### src/rtl/lock_cmd_initiator_if.sv
// Lock-core command bus: addressed strobe out, completion flag back.
interface lock_cmd_initiator_if;
   logic [15:0] addr;
   logic        en;
   logic [2:0]  cmd;
   logic        isDone;

   modport master (output addr, output en, output cmd, input isDone);
   modport slave  (input addr, input en, input cmd, output isDone);
endinterface

### src/rtl/lock_cmd_initiator.sv
// Lock-core command initiator: one addressed strobe per request, then completion
// supervision with a timeout, bounded retries and an idle gap between re-issues.
//
// state    | meaning
// ---------+-------------------------------------------------
// ST_IDLE  | waiting for req, outputs quiet
// ST_ISSUE | one-cycle en strobe with core_addr and cmd
// ST_WAIT  | watching for an isDone rising edge until timeout
// ST_GAP   | idle spacing before the next re-issue
module lock_cmd_initiator #(
   parameter logic [15:0] core_addr = 16'h16,
   parameter int unsigned TIMEOUT   = 200000000,
   parameter int unsigned RETRIES   = 2,
   parameter int unsigned GAP       = 16
) (
   input  logic                        clk,
   input  logic                        Reset,
   input  logic                        req,
   input  logic [2:0]                  req_cmd,
   lock_cmd_initiator_if.master        bus,
   output logic                        busy,
   output logic                        done,
   output logic                        fail,
   output logic [1:0]                  attempts
);
   localparam int TW = $clog2(TIMEOUT + 1);
   localparam int GW = (GAP > 1) ? $clog2(GAP) : 1;
   localparam logic [TW-1:0] TIMEOUT_TC   = TW'(TIMEOUT);
   localparam logic [GW-1:0] GAP_LOAD     = GW'(GAP - 1);
   localparam logic [2:0]    LAST_ATTEMPT = 3'(RETRIES + 1);

   typedef enum logic [1:0] {
      ST_IDLE  = 2'd0,
      ST_ISSUE = 2'd1,
      ST_WAIT  = 2'd2,
      ST_GAP   = 2'd3
   } state_t;

   state_t        state_q, state_d;
   logic [2:0]    cmd_cap_q, cmd_cap_d;
   logic [2:0]    att_q, att_d;
   logic [TW-1:0] tcnt_q, tcnt_d;
   logic [GW-1:0] gcnt_q, gcnt_d;
   logic          isdone_prev_q;
   logic          isdone_rise;

   logic [15:0]   addr_q, addr_d;
   logic          en_q, en_d;
   logic [2:0]    cmd_q, cmd_d;
   logic          busy_q, busy_d;
   logic          done_q, done_d;
   logic          fail_q, fail_d;

   assign isdone_rise = bus.isDone & ~isdone_prev_q;

   always_comb begin
      state_d   = state_q;
      cmd_cap_d = cmd_cap_q;
      att_d     = att_q;
      tcnt_d    = tcnt_q;
      gcnt_d    = gcnt_q;
      done_d    = 1'b0;
      fail_d    = 1'b0;
      en_d      = 1'b0;
      addr_d    = 16'h0000;
      cmd_d     = 3'd0;

      case (state_q)
         ST_IDLE: begin
            if (req) begin
               cmd_cap_d = req_cmd;
               att_d     = 3'd1;
               state_d   = ST_ISSUE;
            end
         end
         ST_ISSUE: begin
            // counter reads 1 in the first WAIT cycle
            tcnt_d  = TW'(1);
            state_d = ST_WAIT;
         end
         ST_WAIT: begin
            if (isdone_rise) begin
               done_d  = 1'b1;
               state_d = ST_IDLE;
            end else if (tcnt_q == TIMEOUT_TC) begin
               if (att_q == LAST_ATTEMPT) begin
                  fail_d  = 1'b1;
                  state_d = ST_IDLE;
               end else begin
                  gcnt_d  = GAP_LOAD;
                  state_d = ST_GAP;
               end
            end else begin
               tcnt_d = tcnt_q + TW'(1);
            end
         end
         ST_GAP: begin
            if (gcnt_q == '0) begin
               att_d   = att_q + 3'd1;
               state_d = ST_ISSUE;
            end else begin
               gcnt_d = gcnt_q - GW'(1);
            end
         end
         default: state_d = ST_IDLE;
      endcase

      // bus outputs are registered, so they follow the state being entered
      if (state_d == ST_ISSUE) begin
         en_d   = 1'b1;
         addr_d = core_addr;
         cmd_d  = cmd_cap_d;
      end
      busy_d = (state_d != ST_IDLE);
   end

   always_ff @(posedge clk) begin
      if (Reset) begin
         state_q       <= ST_IDLE;
         cmd_cap_q     <= 3'd0;
         att_q         <= 3'd0;
         tcnt_q        <= '0;
         gcnt_q        <= '0;
         isdone_prev_q <= 1'b0;
         addr_q        <= 16'h0000;
         en_q          <= 1'b0;
         cmd_q         <= 3'd0;
         busy_q        <= 1'b0;
         done_q        <= 1'b0;
         fail_q        <= 1'b0;
      end else begin
         state_q       <= state_d;
         cmd_cap_q     <= cmd_cap_d;
         att_q         <= att_d;
         tcnt_q        <= tcnt_d;
         gcnt_q        <= gcnt_d;
         isdone_prev_q <= bus.isDone;
         addr_q        <= addr_d;
         en_q          <= en_d;
         cmd_q         <= cmd_d;
         busy_q        <= busy_d;
         done_q        <= done_d;
         fail_q        <= fail_d;
      end
   end

   assign bus.addr = addr_q;
   assign bus.en   = en_q;
   assign bus.cmd  = cmd_q;
   assign busy     = busy_q;
   assign done     = done_q;
   assign fail     = fail_q;
   // RETRIES can reach 3, so the attempt count itself needs a third bit
   assign attempts = att_q[2] ? 2'd3 : att_q[1:0];

endmodule

### src/flat_wrapper.sv
// flat-port wrapper written by rule: the top's interface ports become plain ports
module lock_cmd_initiator_flat 
#(
   parameter logic [15:0] core_addr = 16'h16,
   parameter int unsigned TIMEOUT   = 200000000,
   parameter int unsigned RETRIES   = 2,
   parameter int unsigned GAP       = 16
)
  (clk, Reset, req, req_cmd, busy, done, fail, attempts, bus_addr, bus_en, bus_cmd, bus_isDone);
  lock_cmd_initiator_if bus_i ();
  input  logic clk;
  input  logic Reset;
  input  logic req;
  input  logic [2:0] req_cmd;
  output logic busy;
  output logic done;
  output logic fail;
  output logic [1:0] attempts;
  output wire logic [$bits(bus_i.addr)-1:0] bus_addr;
  output wire logic [$bits(bus_i.en)-1:0] bus_en;
  output wire logic [$bits(bus_i.cmd)-1:0] bus_cmd;
  input wire logic [$bits(bus_i.isDone)-1:0] bus_isDone;
  assign bus_addr = bus_i.addr;
  assign bus_en = bus_i.en;
  assign bus_cmd = bus_i.cmd;
  assign bus_i.isDone = bus_isDone;
  lock_cmd_initiator #(.core_addr(core_addr), .TIMEOUT(TIMEOUT), .RETRIES(RETRIES), .GAP(GAP)) u_core (.clk(clk), .Reset(Reset), .req(req), .req_cmd(req_cmd), .bus(bus_i), .busy(busy), .done(done), .fail(fail), .attempts(attempts));
endmodule
### config.mk
export PLATFORM = asap7
export DESIGN_NAME = lock_cmd_initiator_flat
export DESIGN_NICKNAME = d
export VERILOG_FILES = /design/src/rtl/lock_cmd_initiator_if.sv /design/src/rtl/lock_cmd_initiator.sv /design/src/flat_wrapper.sv
export SDC_FILE = /design/constraint.sdc
export NUM_CORES = 1
export LEC_CHECK = 0
export BUFFER_PORTS_ARGS = -buffer_cell BUFx3_ASAP7_75t_R
export CAP_MARGIN = 20
export CORE_ASPECT_RATIO = 0.75
export CORE_MARGIN = 1
export CORE_UTILIZATION = 54
export CORNER = BC
export DETAILED_ROUTE_END_ITERATION = 12
export GPL_TIMING_DRIVEN = 0
export PLACE_DENSITY = 0.76
export SYNTH_ARGS = -nofsm -noshare
export SYNTH_HDL_FRONTEND = slang
export SYNTH_SLANG_ARGS = --single-unit
export TNS_END_PERCENT = 10
### constraint.sdc
# times in ps, capacitances in fF
create_clock -name clk -period 294 [get_ports clk]
set_input_delay 0 -clock clk [delete_from_list [all_inputs] [get_ports clk]]
set_output_delay 0 -clock clk [all_outputs]
set_load 2 [all_outputs]
### asap7_excerpts/config.mk
# From asap7/config.mk (excerpt)
# The design's config.mk overrides what is set with ?=.
export DONT_USE_CELLS          = *x1p*_ASAP7* *xp*_ASAP7*
export DONT_USE_CELLS          += SDF* ICG*
export IO_PLACER_H             ?= M4
export IO_PLACER_V             ?= M5
export PLACE_DENSITY ?= 0.60
export MIN_ROUTING_LAYER       ?= M2
export MIN_CLK_ROUTING_LAYER   ?= M4
export MAX_ROUTING_LAYER       ?= M7
### asap7_excerpts/tech.lef
# From asap7/lef/asap7_tech_1x_201209.lef (excerpt)
LAYER M2
  TYPE ROUTING ;
  DIRECTION HORIZONTAL ;
  WIDTH 0.018 ;
  PITCH 0.045 0.036 ;
END M2
LAYER M3
  TYPE ROUTING ;
  DIRECTION VERTICAL ;
  PITCH 0.036 ;
  WIDTH 0.018 ;
END M3
LAYER M4
  TYPE ROUTING ;
  DIRECTION HORIZONTAL ;
  PITCH 0.048 ;
  WIDTH 0.024 ;
END M4
LAYER M5
  TYPE ROUTING ;
  DIRECTION VERTICAL ;
  PITCH 0.048 ;
  WIDTH 0.024 ;
END M5
LAYER M6
  TYPE ROUTING ;
  DIRECTION HORIZONTAL ;
  PITCH 0.064 ;
  WIDTH 0.032 ;
END M6
LAYER M7
  TYPE ROUTING ;
  DIRECTION VERTICAL ;
  PITCH 0.064 ;
  WIDTH 0.032 ;
  TYPE ROUTING ;
  DIRECTION VERTICAL ;
END M7
# From asap7/lef/asap7sc7p5t_28_R_1x_220121a.lef (excerpt)
SITE asap7sc7p5t
  CLASS CORE ;
  SIZE 0.054 BY 0.270 ;
END asap7sc7p5t
### asap7_excerpts/setRC.tcl
# From asap7/setRC.tcl (excerpt)
# Resistance in kohm and capacitance in fF, per um of wire. Final timing uses extracted values instead.
set_layer_rc -layer M2 -resistance 4.62311E-02 -capacitance 1.84542E-01
set_layer_rc -layer M3 -resistance 3.63251E-02 -capacitance 1.53955E-01
set_layer_rc -layer M4 -resistance 2.03083E-02 -capacitance 1.89434E-01
set_layer_rc -layer M5 -resistance 1.93005E-02 -capacitance 1.71593E-01
set_layer_rc -layer M6 -resistance 1.18619E-02 -capacitance 1.76146E-01
set_layer_rc -layer M7 -resistance 1.25311E-02 -capacitance 1.47030E-01
set_wire_rc -signal -resistance 3.23151E-02 -capacitance 1.73323E-01
set_wire_rc -clock -resistance 5.13971E-02 -capacitance 1.44549E-01
### asap7_excerpts/cells.lib
/* An excerpt, not the whole library; the values are those that the flow read. Cells: for some kinds
   of gate, the type with the most instances after synthesis of the first run. Some cells of the
   worst setup path after synthesis of the first run are included. Delay tables are given for some
   arcs of that path. Further tables are examples, with their first few index points only. All files
   have the units and conditions of the first. Everything else is left out. */
/* asap7/lib/NLDM/asap7sc7p5t_AO_RVT_FF_nldm_211120.lib.gz */
library (asap7sc7p5t_AO_RVT_FF_nldm_211120) {
  delay_model : table_lookup;
  capacitive_load_unit (1,ff);
  leakage_power_unit : "1pW";
  time_unit : "1ps";
  voltage_unit : "1V";
  input_threshold_pct_fall : 50;
  input_threshold_pct_rise : 50;
  nom_temperature : 0;
  nom_voltage : 0.77;
  output_threshold_pct_fall : 50;
  output_threshold_pct_rise : 50;
  slew_lower_threshold_pct_fall : 10;
  slew_lower_threshold_pct_rise : 10;
  slew_upper_threshold_pct_fall : 90;
  slew_upper_threshold_pct_rise : 90;
  operating_conditions (PVT_0P77V_0C) {
    process : 1;
    temperature : 0;
    voltage : 0.77;
  }
  lu_table_template (delay_template_7x7_x1) {
    variable_1 : input_net_transition;
    variable_2 : total_output_net_capacitance;
  }
  cell (AO21x2_ASAP7_75t_R) {
    area : 0.10206;
    pin (Y) {
      direction : output;
      function : "(A1 * A2) + (B)";
      timing () {
        related_pin : "A1";
        timing_sense : positive_unate;
        timing_type : combinational;
        cell_fall (delay_template_7x7_x1) {
          index_1 ("5, 10, 20, 40, 80, 160, 320");
          index_2 ("1.44, 2.88, 5.76, 11.52, 23.04, 46.08, 92.16");
          values ( \
            "17.4642, 19.9547, 24.0612, 31.2954, 44.8881, 71.6422, 124.978", \
            "18.8676, 21.3542, 25.482, 32.7247, 46.3245, 73.0782, 126.416", \
            "22.0523, 24.496, 28.6071, 35.6786, 49.2784, 76.0168, 129.349", \
            "27.2385, 29.7824, 33.9619, 41.2392, 54.9537, 81.4505, 134.983", \
            "34.4954, 37.1322, 41.4537, 48.817, 62.4868, 89.2844, 142.636", \
            "44.6912, 47.6139, 52.1209, 59.649, 73.3879, 100.202, 153.628", \
            "60.3212, 63.6325, 68.6304, 76.3654, 90.4122, 117.071, 170.518" \
          );
        }
      }
    }
    pin (A1) {
      direction : input;
      capacitance : 0.619635;
    }
    pin (A2) {
      direction : input;
      capacitance : 0.635558;
    }
    pin (B) {
      direction : input;
      capacitance : 0.635811;
    }
  }
}
/* asap7/lib/NLDM/asap7sc7p5t_INVBUF_RVT_FF_nldm_220122.lib.gz */
library (asap7sc7p5t_INVBUF_RVT_FF_nldm_211120) {
  power_lut_template (power_template_7x7_x1) {
    variable_1 : input_transition_time;
    variable_2 : total_output_net_capacitance;
  }
  cell (BUFx2_ASAP7_75t_R) {
    area : 0.0729;
    leakage_power () {
      value : 86.9786;
    }
    pin (Y) {
      direction : output;
      function : "A";
      internal_power () {
        related_pin : "A";
        rise_power (power_template_7x7_x1) {
          index_1 ("5, 10");
          index_2 ("1.44, 2.88");
          values ( \
            "0.225307, 0.235589", \
            "0.218563, 0.227516" \
          );
        }
      }
    }
    pin (A) {
      direction : input;
      capacitance : 0.577042;
    }
  }
  cell (INVx1_ASAP7_75t_R) {
    area : 0.04374;
    leakage_power () {
      value : 32.6162;
    }
    pin (Y) {
      direction : output;
      function : "!A";
    }
    pin (A) {
      direction : input;
      capacitance : 0.683716;
    }
  }
}
/* asap7/lib/NLDM/asap7sc7p5t_SIMPLE_RVT_FF_nldm_211120.lib.gz */
library (asap7sc7p5t_SIMPLE_RVT_FF_nldm_250407) {
  lu_table_template (delay_template_7x7) {
    variable_1 : input_net_transition;
    variable_2 : total_output_net_capacitance;
  }
  cell (AND2x4_ASAP7_75t_R) {
    area : 0.1458;
    pin (Y) {
      direction : output;
      function : "(A * B)";
      timing () {
        related_pin : "B";
        timing_sense : positive_unate;
        timing_type : combinational;
        cell_rise (delay_template_7x7) {
          index_1 ("5, 10, 20, 40, 80, 160, 320");
          index_2 ("2.88, 5.76, 11.52, 23.04, 46.08, 92.16, 184.32");
          values ( \
            "14.0492, 16.5452, 20.8609, 28.7808, 44.1583, 74.7182, 135.736", \
            "15.5063, 17.9984, 22.314, 30.2444, 45.6274, 76.1916, 137.231", \
            "18.0845, 20.5913, 24.9055, 32.8447, 48.2361, 78.8027, 139.829", \
            "21.4356, 23.9774, 28.3677, 36.4382, 51.8432, 82.4045, 143.436", \
            "25.8018, 28.368, 32.7724, 40.7737, 56.2754, 86.9663, 148", \
            "31.0228, 33.8, 38.2879, 46.2863, 61.7711, 92.3017, 153.415", \
            "36.722, 39.8837, 44.7788, 52.8986, 68.2832, 98.8478, 159.849" \
          );
        }
      }
    }
    pin (A) {
      direction : input;
      capacitance : 1.12829;
    }
    pin (B) {
      direction : input;
      capacitance : 1.0873;
    }
  }
  cell (AND3x1_ASAP7_75t_R) {
    area : 0.08748;
    cell_leakage_power : 64.4823;
    leakage_power () {
      value : 64.4823;
    }
    pin (Y) {
      direction : output;
      function : "(A * B * C)";
    }
    pin (A) {
      direction : input;
      capacitance : 0.653322;
    }
    pin (B) {
      direction : input;
      capacitance : 0.612447;
    }
    pin (C) {
      direction : input;
      capacitance : 0.645417;
    }
  }
}
/* asap7/lib/NLDM/asap7sc7p5t_SEQ_RVT_FF_nldm_220123.lib */
library (asap7sc7p5t_SEQ_RVT_FF_nldm_220123) {
  power_lut_template (passive_power_template_7x1) {
    variable_1 : input_transition_time;
  }
  cell (DFFHQNx1_ASAP7_75t_R) {
    area : 0.2916;
    leakage_power () {
      value : 150.698;
    }
    pin (QN) {
      direction : output;
      function : "IQN";
    }
    pin (CLK) {
      direction : input;
      capacitance : 0.52201;
      internal_power () {
        when : "(!D * !QN)";
        fall_power (passive_power_template_7x1) {
          index_1 ("5, 10");
          values ( \
            "0.729938, 0.724046" \
          );
        }
      }
    }
    pin (D) {
      direction : input;
      capacitance : 0.62135;
    }
    ff (IQN,IQNN) {
      clocked_on : "CLK";
      next_state : "!D";
    }
  }
}
### Word-level counts from Yosys, hierarchy flattened

Index checks and enable logic that the tools add are counted.

* register bits: 64
* latch bits: 0
* memory bits (writable): 0
* ROM bits: 0
* input bits: 7
* output and inout bits: 25
* memories: 0

* $add $sub $neg: 3
* multipliers: 0
* divide/modulo/power cells: 0
* $lt $le $gt $ge: 0
* equal/unequal tests: 13
* shift-type cells: 0
* muxes and demuxes: 24
* bitwise logic cells: 5
* reductions and logical operators: 12

Operators with widths (number)
* 28-bit two-way mux: 2
* 28-bit case mux with 2 select lines: 1
* 28-bit by 1-bit adder with 28-bit output, second input constant: 1
* 28-bit equality test, second input constant: 1
* 4-bit two-way mux: 4
* 2-bit two-way mux: 6
* 3-bit two-way mux: 4
* 2-bit != test, second input constant: 5
* 2-bit case mux with 4 select lines: 1
* 4-bit case mux with 2 select lines: 1
* 2-bit nonzero test: 4
* 3-bit case mux with 2 select lines: 1
* 3-bit AND reduction: 2
* 5-bit two-way mux: 1
* 5-bit AND reduction: 1
* 2-bit by 1-bit equality test with 1-bit output, second input constant: 2
* 2-bit equality test, second input constant: 2
* 4-bit logical NOT: 1
* 2-bit by 1-bit != test with 1-bit output, second input constant: 2
* 1-bit inverter: 4
* 2-bit OR reduction: 2
* 4-bit OR reduction: 1
* 4-bit by 1-bit subtractor with 4-bit output, second input constant: 1
* 3-bit by 1-bit adder with 3-bit output, second input constant: 1
* other kinds (4): 6

### Depth between registers and ports, before layout

Gate-level depths: netlist of the first run.

* word-level depth: 8
* depth in mapped cells: 9
* depth with buffers taken out: 7

### Worst setup path after synthesis of the first run

No wires, ideal clock.

* path type: register -> register
* start: register u_core.tcnt_q[3]
* end: register u_core.tcnt_q[21]
* library setup time: 14.9 ps
* data arrival time: 262.4 ps
* required time: 279.1 ps
* slack: 16.6 ps
* cell stages (with the launch flop): 9
* buffers on the path: 1
* cell sequence: DFFHQNx1 > OR5x1 > OR5x1 > AO21x2 > OR3x1 > BUFx3 > OR4x1 > XOR2x2 > AND2x4

* longest elaborated chain between the ends: 4

Ends and longest elaborated chain
* start: declaration: line lock_cmd_initiator.sv:42 `logic [TW-1:0] tcnt_q, tcnt_d;`
* start signal: assignment: line lock_cmd_initiator.sv:135 `tcnt_q <= tcnt_d;`
* 28-bit by 1-bit adder with 28-bit output: line lock_cmd_initiator.sv:94 `tcnt_d = tcnt_q + TW'(1);`
* 28-bit two-way mux: line lock_cmd_initiator.sv:85 `end else if (tcnt_q == TIMEOUT_TC) begin`
* 28-bit two-way mux: line lock_cmd_initiator.sv:82 `if (isdone_rise) begin`
* 28-bit case mux with 2 select lines: line lock_cmd_initiator.sv:68 `case (state_q)`

Several ways; a longest one is shown, not always the timed one. The select of a mux whose other input is x is not followed.
A chain may end at the register's enable or synchronous reset.

### Final worst setup path of the first run

* start: register u_core.tcnt_q[0]
* end: register u_core.tcnt_q[21]

Same word-level chain as after synthesis.

### The excerpt's cells in the synthesized netlist of the first run

Instances and area
* DFFHQNx1: number 48, area of all instances 13.997 um2
* BUFx2: number 26, area of all instances 1.895 um2
* AND3x1: number 21, area of all instances 1.837 um2
* INVx1: number 21, area of all instances 0.919 um2
* AND2x4: number 2, area of all instances 0.292 um2
* AO21x2: number 1, area of all instances 0.102 um2
* other types (25): number 141, area of all instances 14.682 um2
* all cells: number 260, area of all instances 33.724 um2

### Slew, load and delay along the worst setup path after synthesis of the first run

No wires, ideal clock.

* path type: register -> register
* launch clock arrival: 0.0 ps

Arcs
* DFFHQNx1: arc CLK to QN, edges rise to fall, slew at the input 0.0 ps, fanout 4, load 3.34 fF, cell delay 41.5 ps
* OR5x1: arc D to Y, edges fall to fall, slew at the input 26.9 ps, fanout 3, load 1.77 fF, cell delay 38.9 ps
* OR5x1: arc D to Y, edges fall to fall, slew at the input 17.1 ps, fanout 3, load 2.55 fF, cell delay 40.3 ps
* AO21x2: arc A1 to Y, edges fall to fall, slew at the input 21.2 ps, fanout 6, load 4.07 fF, cell delay 26.5 ps
* OR3x1: arc B to Y, edges fall to fall, slew at the input 14.6 ps, fanout 1, load 0.69 fF, cell delay 21.2 ps
* BUFx3: arc A to Y, edges fall to fall, slew at the input 8.5 ps, fanout 9, load 7.43 fF, cell delay 19.0 ps
* OR4x1: arc D to Y, edges fall to fall, slew at the input 15.4 ps, fanout 3, load 2.76 fF, cell delay 34.3 ps
* XOR2x2: arc B to Y, edges fall to rise, slew at the input 20.2 ps, fanout 1, load 1.09 fF, cell delay 27.8 ps
* AND2x4: arc B to Y, edges rise to rise, slew at the input 8.2 ps, fanout 1, load 0.62 fF, cell delay 13.0 ps

* data arrival time: 262.4 ps
* required time: 279.1 ps
* slack: 16.6 ps

==> impl_metrics.tcl, run 1 <==
set metrics [dict create \
    async_flop_share_pct 0 \
    ys_types 31 \
    cts_tree "done" \
    grt_max_degree 15 \
    syn2layout_area_growth_pct 14.7 \
    slew_viol_final 0 \
    cp_top_family "simple AND/OR/NAND/NOR gates" \
    die_y_um 8.84 \
    hold_path.class "input pin to flop" \
    first_iter_violations 52 \
    clock_path_buffers 2 \
    crit_path_frequent_cell "OR5x1" \
    clk_pin_slew_ps 31 \
    dieArea_sq_um 98.4 \
    place_hpwl_um 389 \
    core_sq_um 61.2 \
    cp_slowest_cell "DFFHQNx1" \
    fillers 347 \
    io_buffers 17 \
    cp.depth 9 \
    path_max_fanout 9 \
    end_kind "flop" \
    cts_buffers 5 \
    routed_via_density 6.10 \
    insertion_delay_ps 42 \
    regToRegSetupSlack_ps 6 \
    hold_ws_ps 0.551 \
    root_buffer "BUFx2" \
    grt_remaining_overflow 0 \
    cap_viol_max_count 0 \
    drc 0 \
    ys_seq_area_share_pct 41.5 \
    setup_tns_ps 0 \
    p_leak_uw 0.0241 \
    cp.required_ps 328 \
    final_cell_count_no_fill 358 \
    num_antenna_cells 0 \
    placement_rows 25 \
    layout_min_cycle_time_ps 288 \
    grt_pass1_wl_um 840 \
    arrival_ps 322 \
    total_power_uw 437 \
    htree_levels 2 \
    cts_resized 0 \
    ys_warn_count 1 \
    crit_path_end "u_core.tcnt_q[21]" \
    ios 32 \
    setup_viol 0 \
    postRouteAntennaNets 0 \
    syn_area_sq_um 33.7 \
    worstSetupPathType "flop to flop" \
    synth_ff_type "DFFHQNx1" \
    vias 2183 \
    finalCritPeriodShare_pct 97.9 \
    power.density_mw_per_mm2 11300 \
    rsz0062_at_grt "no" \
    worstRegToRegCells 9 \
    dp_cells 339 \
    path_cells "BUFx6f -> OR5x1 -> OR5x1 -> AO21x2 -> OR3x1 -> BUFx3 -> OR4x1 -> XOR2x2 -> AND2x4" \
    critPathLaunchType "flop" \
    drt-total-wl_um 510 \
    wl_per_cell_um 1.42 \
    utilization_pct 63.2 \
    critPathMaxStageDelay_ps 42 \
    max_slew_margin_pct 85.3 \
    fin_nets 314 \
    start_util_pct 55.1 \
    clock-sinks 48 \
    status "complete, no violations" \
    hold_viol 0 \
    ys_ff_latch 48 \
    tightest_slew_ps 47.0 \
    peakVddDrop_mv 2.62 \
    dr.pass1.iters 4 \
    grt_use_total_pct 6.53 \
    fin_skew_ps 4.19 \
    gp_congestion 0.540 \
    fp.dieW_um 11.1 \
    timing.fmax_mhz 3480 \
    grt_pass1_vias 2035 \
    path_buf_inv 2 \
    r2r_end "u_core.tcnt_q[21]" \
    synthesis.instances 260 \
    syn-mean-instance-area_sq_um 0.130 \
    r2r_start "u_core.tcnt_q[0]" \
    drive_gt1_share_pct 38.0 \
    crit_start "u_core.tcnt_q[0]" \
]
Yosys cell counts, types with 2 or more instances:
library cell / instances / area share, %
DFFHQNx1: 48 / 42
BUFx2: 26 / 5.6
AND3x1: 21 / 5.4
INVx1: 21 / 2.7
NAND2x1: 19 / 4.9
AND2x2: 16 / 4.2
OR3x1: 13 / 3.4
OAI21x1: 12 / 4.2
OR2x2: 10 / 2.6
NOR2x1: 9 / 2.3
AO21x1: 8 / 2.1
OA211x2: 8 / 2.8
OR4x1: 7 / 2.1
AND4x1: 6 / 1.8
OA21x2: 6 / 1.8
XOR2x2: 6 / 2.9
AOI21x1: 4 / 1.4
OR5x1: 4 / 1.4
AND2x4: 2 / 0.86
NAND3x1: 2 / 0.95
XNOR2x2: 2 / 0.95
flip-flops by register name (all words and copies together) (netlist names), 2 cells and up:
signal,flops
u_core.cmd_cap_q,3
u_core.att_q,3
u_core.tcnt_q,28
u_core.gcnt_q,4
u_core.state_q,2
u_core.bus.cmd,3
cell families after synthesis:
| logic type | after synthesis | synth area share (%) |
|---|---|---|
| compound gates | 42 | 14.3 |
| other cells | 1 | 0.130 |
| buf+inv | 49 | 9.04 |
| xor+xnor | 9 | 4.32 |
| flops | 48 | 41.5 |
| simple gates | 111 | 30.7 |
layout by cell type (no fill, tap or decap):
master	n
OA21x2	6
OR5x1	4
AOI221x1	1
TIELOx1	13
BUFx2	41
XOR2x2	6
OA211x2	8
NAND3x1	2
OAI21x1	12
OR2x2	10
AND3x2	1
OR3x1	13
OA31x2	1
AND2x4	2
AO21x2	1
INVx3	1
AOI21x1	4
BUFx6f	1
NAND2x1	19
AND2x2	16
AND3x1	21
OR4x1	7
AO21x1	8
AND4x1	6
XNOR2x2	2
DFFHQNx1	48
XNOR2x1	1
INVx1	21
NOR2x1	9
BUFx4f	2
NOR3x1	1
AOI211x1	1
BUFx3	19
metrics by stage:
stage | instance area, sq um | setup slack [ps]
floorplan | 34.2 | 16.6
global placement | 37.2 | 5.67
detailed placement | 37.2 | 5.07
CTS | 38.6 | 5.29
global route | 38.7 | 0.132
finish | 38.7 | 6.31
cell type report:
type / instances / area, sq um / area share [%]
tap: 50 / 1.46 / 3.77
buffer: 28 / 2.13 / 5.50
multi-input combinational: 162 / 16.6 / 43.0
inverter: 21 / 0.919 / 2.37
sequential: 48 / 14.0 / 36.2
timing repair buffer: 28 / 2.30 / 5.96
clock buffer: 7 / 0.598 / 1.55
clock inverter: 1 / 0.0729 / 0.188
tie: 13 / 0.569 / 1.47
what timing repair did:
action,in CTS,in global routing
hold endpoints to repair,12,0
hold buffers,10,0
setup endpoints to repair,0,2
setup buffers,0,1
power by group:
part | internal (uW) | switching [uW] | total [uW]
clock | 41.5 | 79.0 | 120
combinational | 29.4 | 30.5 | 60.0
sequential | 253 | 3.89 | 257
total | 324 | 113 | 437
layer usage:
layer	track usage, %	up-vias	routed length (um)
M4	2.02	28	37
M6	0	0	0
M1	-	938	-
M2	15.2	1121	223
M7	0	-	0
M3	11.7	96	224
M5	3.05	0	25
worst min-delay path by stage:
stage / from / endpoint / slack, ps / cells after the start
2_1_floorplan: bus_isDone / u_core.isdone_prev_q / 2 / 1
4_1_cts: req_cmd[1] / u_core.cmd_cap_q[1] / 0.05 / 4
5_1_grt: req_cmd[1] / u_core.cmd_cap_q[1] / 0.2 / 4
6_report: req_cmd[0] / u_core.cmd_cap_q[0] / 0.6 / 4
3_5_place_dp: bus_isDone / u_core.isdone_prev_q / 14 / 2
3_3_place_gp: bus_isDone / u_core.isdone_prev_q / 14 / 2
worst register-to-register path, stage delays in order (launching register included):
cell,delay (ps)
DFFHQNx1,42
BUFx6f,17
OR5x1,32
OR5x1,40
AO21x2,27
OR3x1,23
BUFx3,19
OR4x1,39
XOR2x2,29
AND2x4,13
Note: power is estimated with default switching activity, not from simulation.
==> inputs of run 2 (changes only) <==
- CORE_MARGIN: 1 -> 1.2
- REMOVE_ABC_BUFFERS: unset -> 1
==> run 2 against run 1 <==
  * Final area is 3.4% lower
  * Wire length is 2.4% higher
  * Fmax decreased by 0.10%
  * First-iteration DRC count rose by 3.8%
  * Worst hold slack improved by 1.8 ps
  * Sequential cell count stayed put
  * Sequential power about the same
  * Clock power rose by 10%
  * Clock skew up 0.35 ps
  * Combinational power down 13%
==> impl_metrics.tcl, run 2 (synthesis gave the netlist of run 1 again) <==
set metrics [dict create \
    holdPathEnd "u_core.isdone_prev_q" \
    r2r_end "u_core.tcnt_q[21]" \
    slew_viol_final 0 \
    timing.fmax_mhz 3470 \
    tightest_slew_ps 83.9 \
    peakVddDrop_mv 3.29 \
    clock_path_buffers 2 \
    pwr-share-comb_pct 11.8 \
    finalCritPeriodShare_pct 98.0 \
    grt_max_degree 27 \
    ios 32 \
    cp_slowest_cell "DFFHQNx1" \
    place_hpwl_um 369 \
    setup_tns_ps 0 \
    largest_reg_flops 28 \
    num_antenna_cells 0 \
    total_power_uw 443 \
    cp_top_family "simple AND/OR/NAND/NOR gates" \
    p_switching_uw 113 \
    worstRegToRegCells 7 \
    largest-register "u_core.tcnt_q" \
    critPathMaxStageDelay_ps 50 \
    hold_ws_ps 2.34 \
    critPathLaunchType "flop" \
    dr.pass1.iters 2 \
    drc 0 \
    die_y_um 9.24 \
    clock-sinks 48 \
    arrival_ps 321 \
    first_iter_violations 54 \
    clk_pin_slew_ps 33 \
    rsz0062_at_grt "no" \
    max_slew_margin_pct 73.8 \
    crit_path_frequent_cell "OR5x1" \
    cts_buffers 5 \
    grt_remaining_overflow 0 \
    routed_via_density 6.44 \
    drt-total-wl_um 522 \
    root_buffer "BUFx2" \
    grt_pass1_vias 1927 \
    end_kind "flop" \
    placement_rows 24 \
    fin_skew_ps 4.55 \
    clkPwrFrac_pct 29.8 \
    path_max_fanout 9 \
    grt_use_total_pct 5.96 \
    cp.required_ps 327 \
    p_leak_uw 0.0230 \
    drive_gt1_share_pct 34.8 \
    layout_setup_ws_ps 6.01 \
    power.density_mw_per_mm2 11800 \
    dpl_worst_slack_ps -7.10 \
    gp_congestion 0.550 \
    syn2layout_area_growth_pct 10.9 \
    start_util_pct 57.4 \
    grt_pass1_wl_um 839 \
    largestRegisters "u_core.tcnt_q: 28 flops, u_core.gcnt_q: 4 flops" \
    r2r_start "u_core.tcnt_q[2]" \
    utilization_pct 63.6 \
    final_common_cell "DFFHQNx1" \
    path_buf_inv 0 \
    worstSetupPathType "flop to flop" \
    vias 2178 \
    hp-start "bus_isDone" \
    fin_nets 296 \
    fp.dieW_um 11.5 \
    path_cells "OR5x1 -> OR5x1 -> AO21x2 -> OR3x2 -> OR4x1 -> XOR2x2 -> AND2x4" \
    swShare_pct 25.4 \
    cap_viol_max_count 0 \
    dieArea_sq_um 107 \
    wl_per_cell_um 1.54 \
    p_seq_share_pct 58.3 \
    htree_levels 2 \
    hold_path.class "input pin to flop" \
    cts_tree "done" \
    io_buffers 18 \
    regToRegSetupSlack_ps 6 \
    final_cell_mix "47 x DFFHQNx1, 22 x BUFx2, 22 x BUFx3, 21 x INVx1, 21 x AND3x1" \
    insertion_delay_ps 42 \
    hold_viol 0 \
    layout_min_cycle_time_ps 288 \
    postRouteAntennaNets 0 \
    holdPathStages 5 \
    status "complete, no violations" \
    internal-power_uw 330 \
    core_sq_um 58.8 \
    setup_viol 0 \
]
-- run 2: metal layers --
metal  wire length, um  vias up  track usage, %
M6                   0        0               0
M4                  41       17            2.25
M2                 250     1159            15.7
M5                  15        0            1.90
M1                   -      902               -
M7                   0        -               0
M3                 215      100            9.46
-- run 2: timing repair --
item	CTS	global route
setup buffers	0	4
gates resized for setup	2	0
setup endpoints to repair	2	2
hold endpoints to repair	15	2
gates cloned	0	0
hold buffers	14	2
-- run 2: power groups by stage --
| stage | registers (uW) | clock network [uW] | logic (uW) |
|---|---|---|---|
| global route | 259 | 140 | 55.5 |
| floorplan | 268 | 0 | 33.4 |
| detailed placement | 268 | 0 | 45.4 |
| CTS | 259 | 133 | 49.4 |
| global placement | 268 | 0 | 45.1 |
| finish | 258 | 132 | 52.4 |
-- run 2: tightest hold or removal path, cell delays in order --
cell and delay (ps):
BUFx2 10, BUFx3 11, BUFx2 12, AND2x2 13, BUFx2 12
-- run 2: worst max-delay path by stage --
| stage | start | to | slack [ps] | cells past startpoint |
|---|---|---|---|---|
| floorplan | u_core.tcnt_q[0] | u_core.tcnt_q[21] | 10 | 7 |
| global placement | u_core.tcnt_q[0] | u_core.tcnt_q[25] | -6 | 7 |
| detailed placement | u_core.tcnt_q[0] | u_core.tcnt_q[25] | -7 | 7 |
| CTS | u_core.tcnt_q[0] | u_core.tcnt_q[21] | 2 | 7 |
| global route | u_core.tcnt_q[1] | u_core.tcnt_q[21] | 0.5 | 7 |
| finish | u_core.tcnt_q[2] | u_core.tcnt_q[21] | 6 | 7 |
-- run 2: layout make-up --
type	instances	area [sq um]
clock buffer	7	0.671
clock inverter	1	0.0729
fill	311	21.4
inverter	21	0.919
multi-input combinational	162	16.7
sequential	48	14.0
tap	48	1.40
tie	13	0.569
timing repair buffer	38	3.09
-- run 2: metrics by stage --
stage / std cells / area (sq um)
4_1_cts: 332 / 36.9
3_3_place_gp: 310 / 35.1
3_5_place_dp: 310 / 35.1
2_1_floorplan: 244 / 32.1
5_1_grt: 338 / 37.4
6_report: 338 / 37.4
==> inputs of run 3 (changes only) <==
- CORE_ASPECT_RATIO: 0.75 -> 0.8
==> run 3 against run 2 <==
  * First-iteration DRC count grew 15%
  * Via count grew 0.60%
  * Non-clock buffer count decreased by 3
==> impl_metrics.tcl, run 3 (synthesis gave the netlist of run 1 again) <==
set metrics [dict create \
    syn2layout_area_growth_pct 10.1 \
    timing.fmax_mhz 3500 \
    final_common_cell "DFFHQNx1" \
    clock-sinks 48 \
    num_antenna_cells 0 \
    status "complete, no violations" \
    regToRegSetupSlack_ps 8 \
    largest_reg_flops 28 \
    worstSetupPathType "flop to flop" \
    utilization_pct 62.9 \
    postRouteAntennaNets 0 \
    p_leak_uw 0.0227 \
    regArea_sq_um 14.0 \
    setup_viol 0 \
    htree_levels 2 \
    die_y_um 9.47 \
    drt-total-wl_um 514 \
    holdPathEnd "u_core.cmd_cap_q[2]" \
    grt_max_degree 27 \
    cap_viol_max_count 0 \
    max_slew_margin_pct 76.0 \
    cp.required_ps 327 \
    multi_input_area_sq_um 16.7 \
    path_max_fanout 9 \
    largest-register "u_core.tcnt_q" \
    final_cell_mix "47 x DFFHQNx1, 21 x INVx1, 21 x AND3x1, 21 x BUFx3, 20 x BUFx2" \
    r2r_end "u_core.tcnt_q[25]" \
    end_kind "flop" \
    clk_pin_slew_ps 31 \
    total_power_uw 437 \
    critPathLaunchType "flop" \
    gp_congestion 0.552 \
    fin_nets 293 \
    worstRegToRegCells 7 \
    rsz0062_at_grt "no" \
    hold_path.class "input pin to flop" \
    root_buffer "BUFx2" \
    layout_min_cycle_time_ps 286 \
    grt_pass1_wl_um 820 \
    grt_use_total_pct 5.96 \
    wl_per_cell_um 1.53 \
    placement_rows 25 \
    peakVddDrop_mv 3.24 \
    arrival_ps 319 \
    power.density_mw_per_mm2 11800 \
    start_util_pct 57.1 \
    tightest_slew_ps 76.8 \
    cts_tree "done" \
    vias 2191 \
    fin_skew_ps 4.25 \
    dieArea_sq_um 106 \
    finalCritPeriodShare_pct 97.3 \
    holdPathStages 4 \
    first_iter_violations 62 \
    cts_buffers 5 \
    slew_viol_final 0 \
    insertion_delay_ps 41 \
    grt_remaining_overflow 0 \
    io_buffers 18 \
    place_hpwl_um 370 \
    fillers 309 \
    dr.pass1.iters 4 \
    grt_pass1_vias 1893 \
    r2r_start "u_core.tcnt_q[1]" \
    drive_gt1_share_pct 33.9 \
    ios 32 \
    largestRegisters "u_core.tcnt_q: 28 flops, u_core.gcnt_q: 4 flops" \
    routed_via_density 6.52 \
    hp-start "req_cmd[2]" \
    core_sq_um 59.0 \
    fp.dieW_um 11.2 \
    hold_viol 0 \
    clock_path_buffers 2 \
    drc 0 \
]
[run 3: how the worst max path moves through the flow]
| stage | startpoint | to | cells past startpoint |
|---|---|---|---|
| CTS | u_core.tcnt_q[0] | u_core.tcnt_q[25] | 7 |
| finish | u_core.tcnt_q[1] | u_core.tcnt_q[25] | 7 |
| detailed placement | u_core.tcnt_q[0] | u_core.tcnt_q[25] | 7 |
| floorplan | u_core.tcnt_q[0] | u_core.tcnt_q[21] | 7 |
| global route | u_core.tcnt_q[1] | u_core.tcnt_q[25] | 7 |
| global placement | u_core.tcnt_q[0] | u_core.tcnt_q[21] | 7 |
[run 3: per-stage QoR]
stage | setup WS, ps | std cells | TNS, ps | hold slack, ps | area, sq um
floorplan | 9.91 | 244 | 0 | -5.27 | 32.1
global placement | -5.38 | 312 | -10.7 | 13.6 | 35.2
detailed placement | -6.39 | 312 | -12.5 | 13.3 | 35.2
CTS | 4.09 | 332 | 0 | 0.442 | 36.8
global route | 0.210 | 336 | 0 | 0.394 | 37.1
finish | 7.92 | 336 | 0 | 1.26 | 37.1
[run 3: critical path, cell delays in order, from the launching register on]
cell and delay, ps:
DFFHQNx1 52, OR5x1 38, OR5x1 41, AO21x2 28
OR3x2 37, OR4x1 37, XOR2x2 28, AND2x4 13
[run 3: cell type report]
| type | count | share of cell area, % |
|---|---|---|
| sequential | 48 | 37.7 |
| timing repair buffer | 35 | 7.70 |
| tap | 50 | 3.93 |
| clock buffer | 7 | 1.81 |
| tie | 13 | 1.53 |
| inverter | 21 | 2.47 |
| multi-input combinational | 162 | 44.8 |
[run 3: power breakdown]
part	total, uW	switching (uW)	internal (uW)
sequential	258	5.51	253
combinational	52.4	27.9	24.5
clock	126	75.1	50.6
total	437	109	328
[run 3: timing repair]
action,4_1_cts,5_1_grt
setup buffers,0,3
endpoints found under the hold margin,15,1
hold buffers,13,1
pin swaps,0,0
gates resized for setup,2,0
endpoints found under the setup margin,2,2
[run 3: routing by layer]
layer | up-vias | track usage [%] | routed length, um
M7 | - | 0 | 0
M6 | 0 | 0 | 2
M5 | 3 | 2.43 | 22
M4 | 26 | 2.45 | 41
M3 | 94 | 10.3 | 222
M2 | 1172 | 14.1 | 226
M1 | 896 | - | -
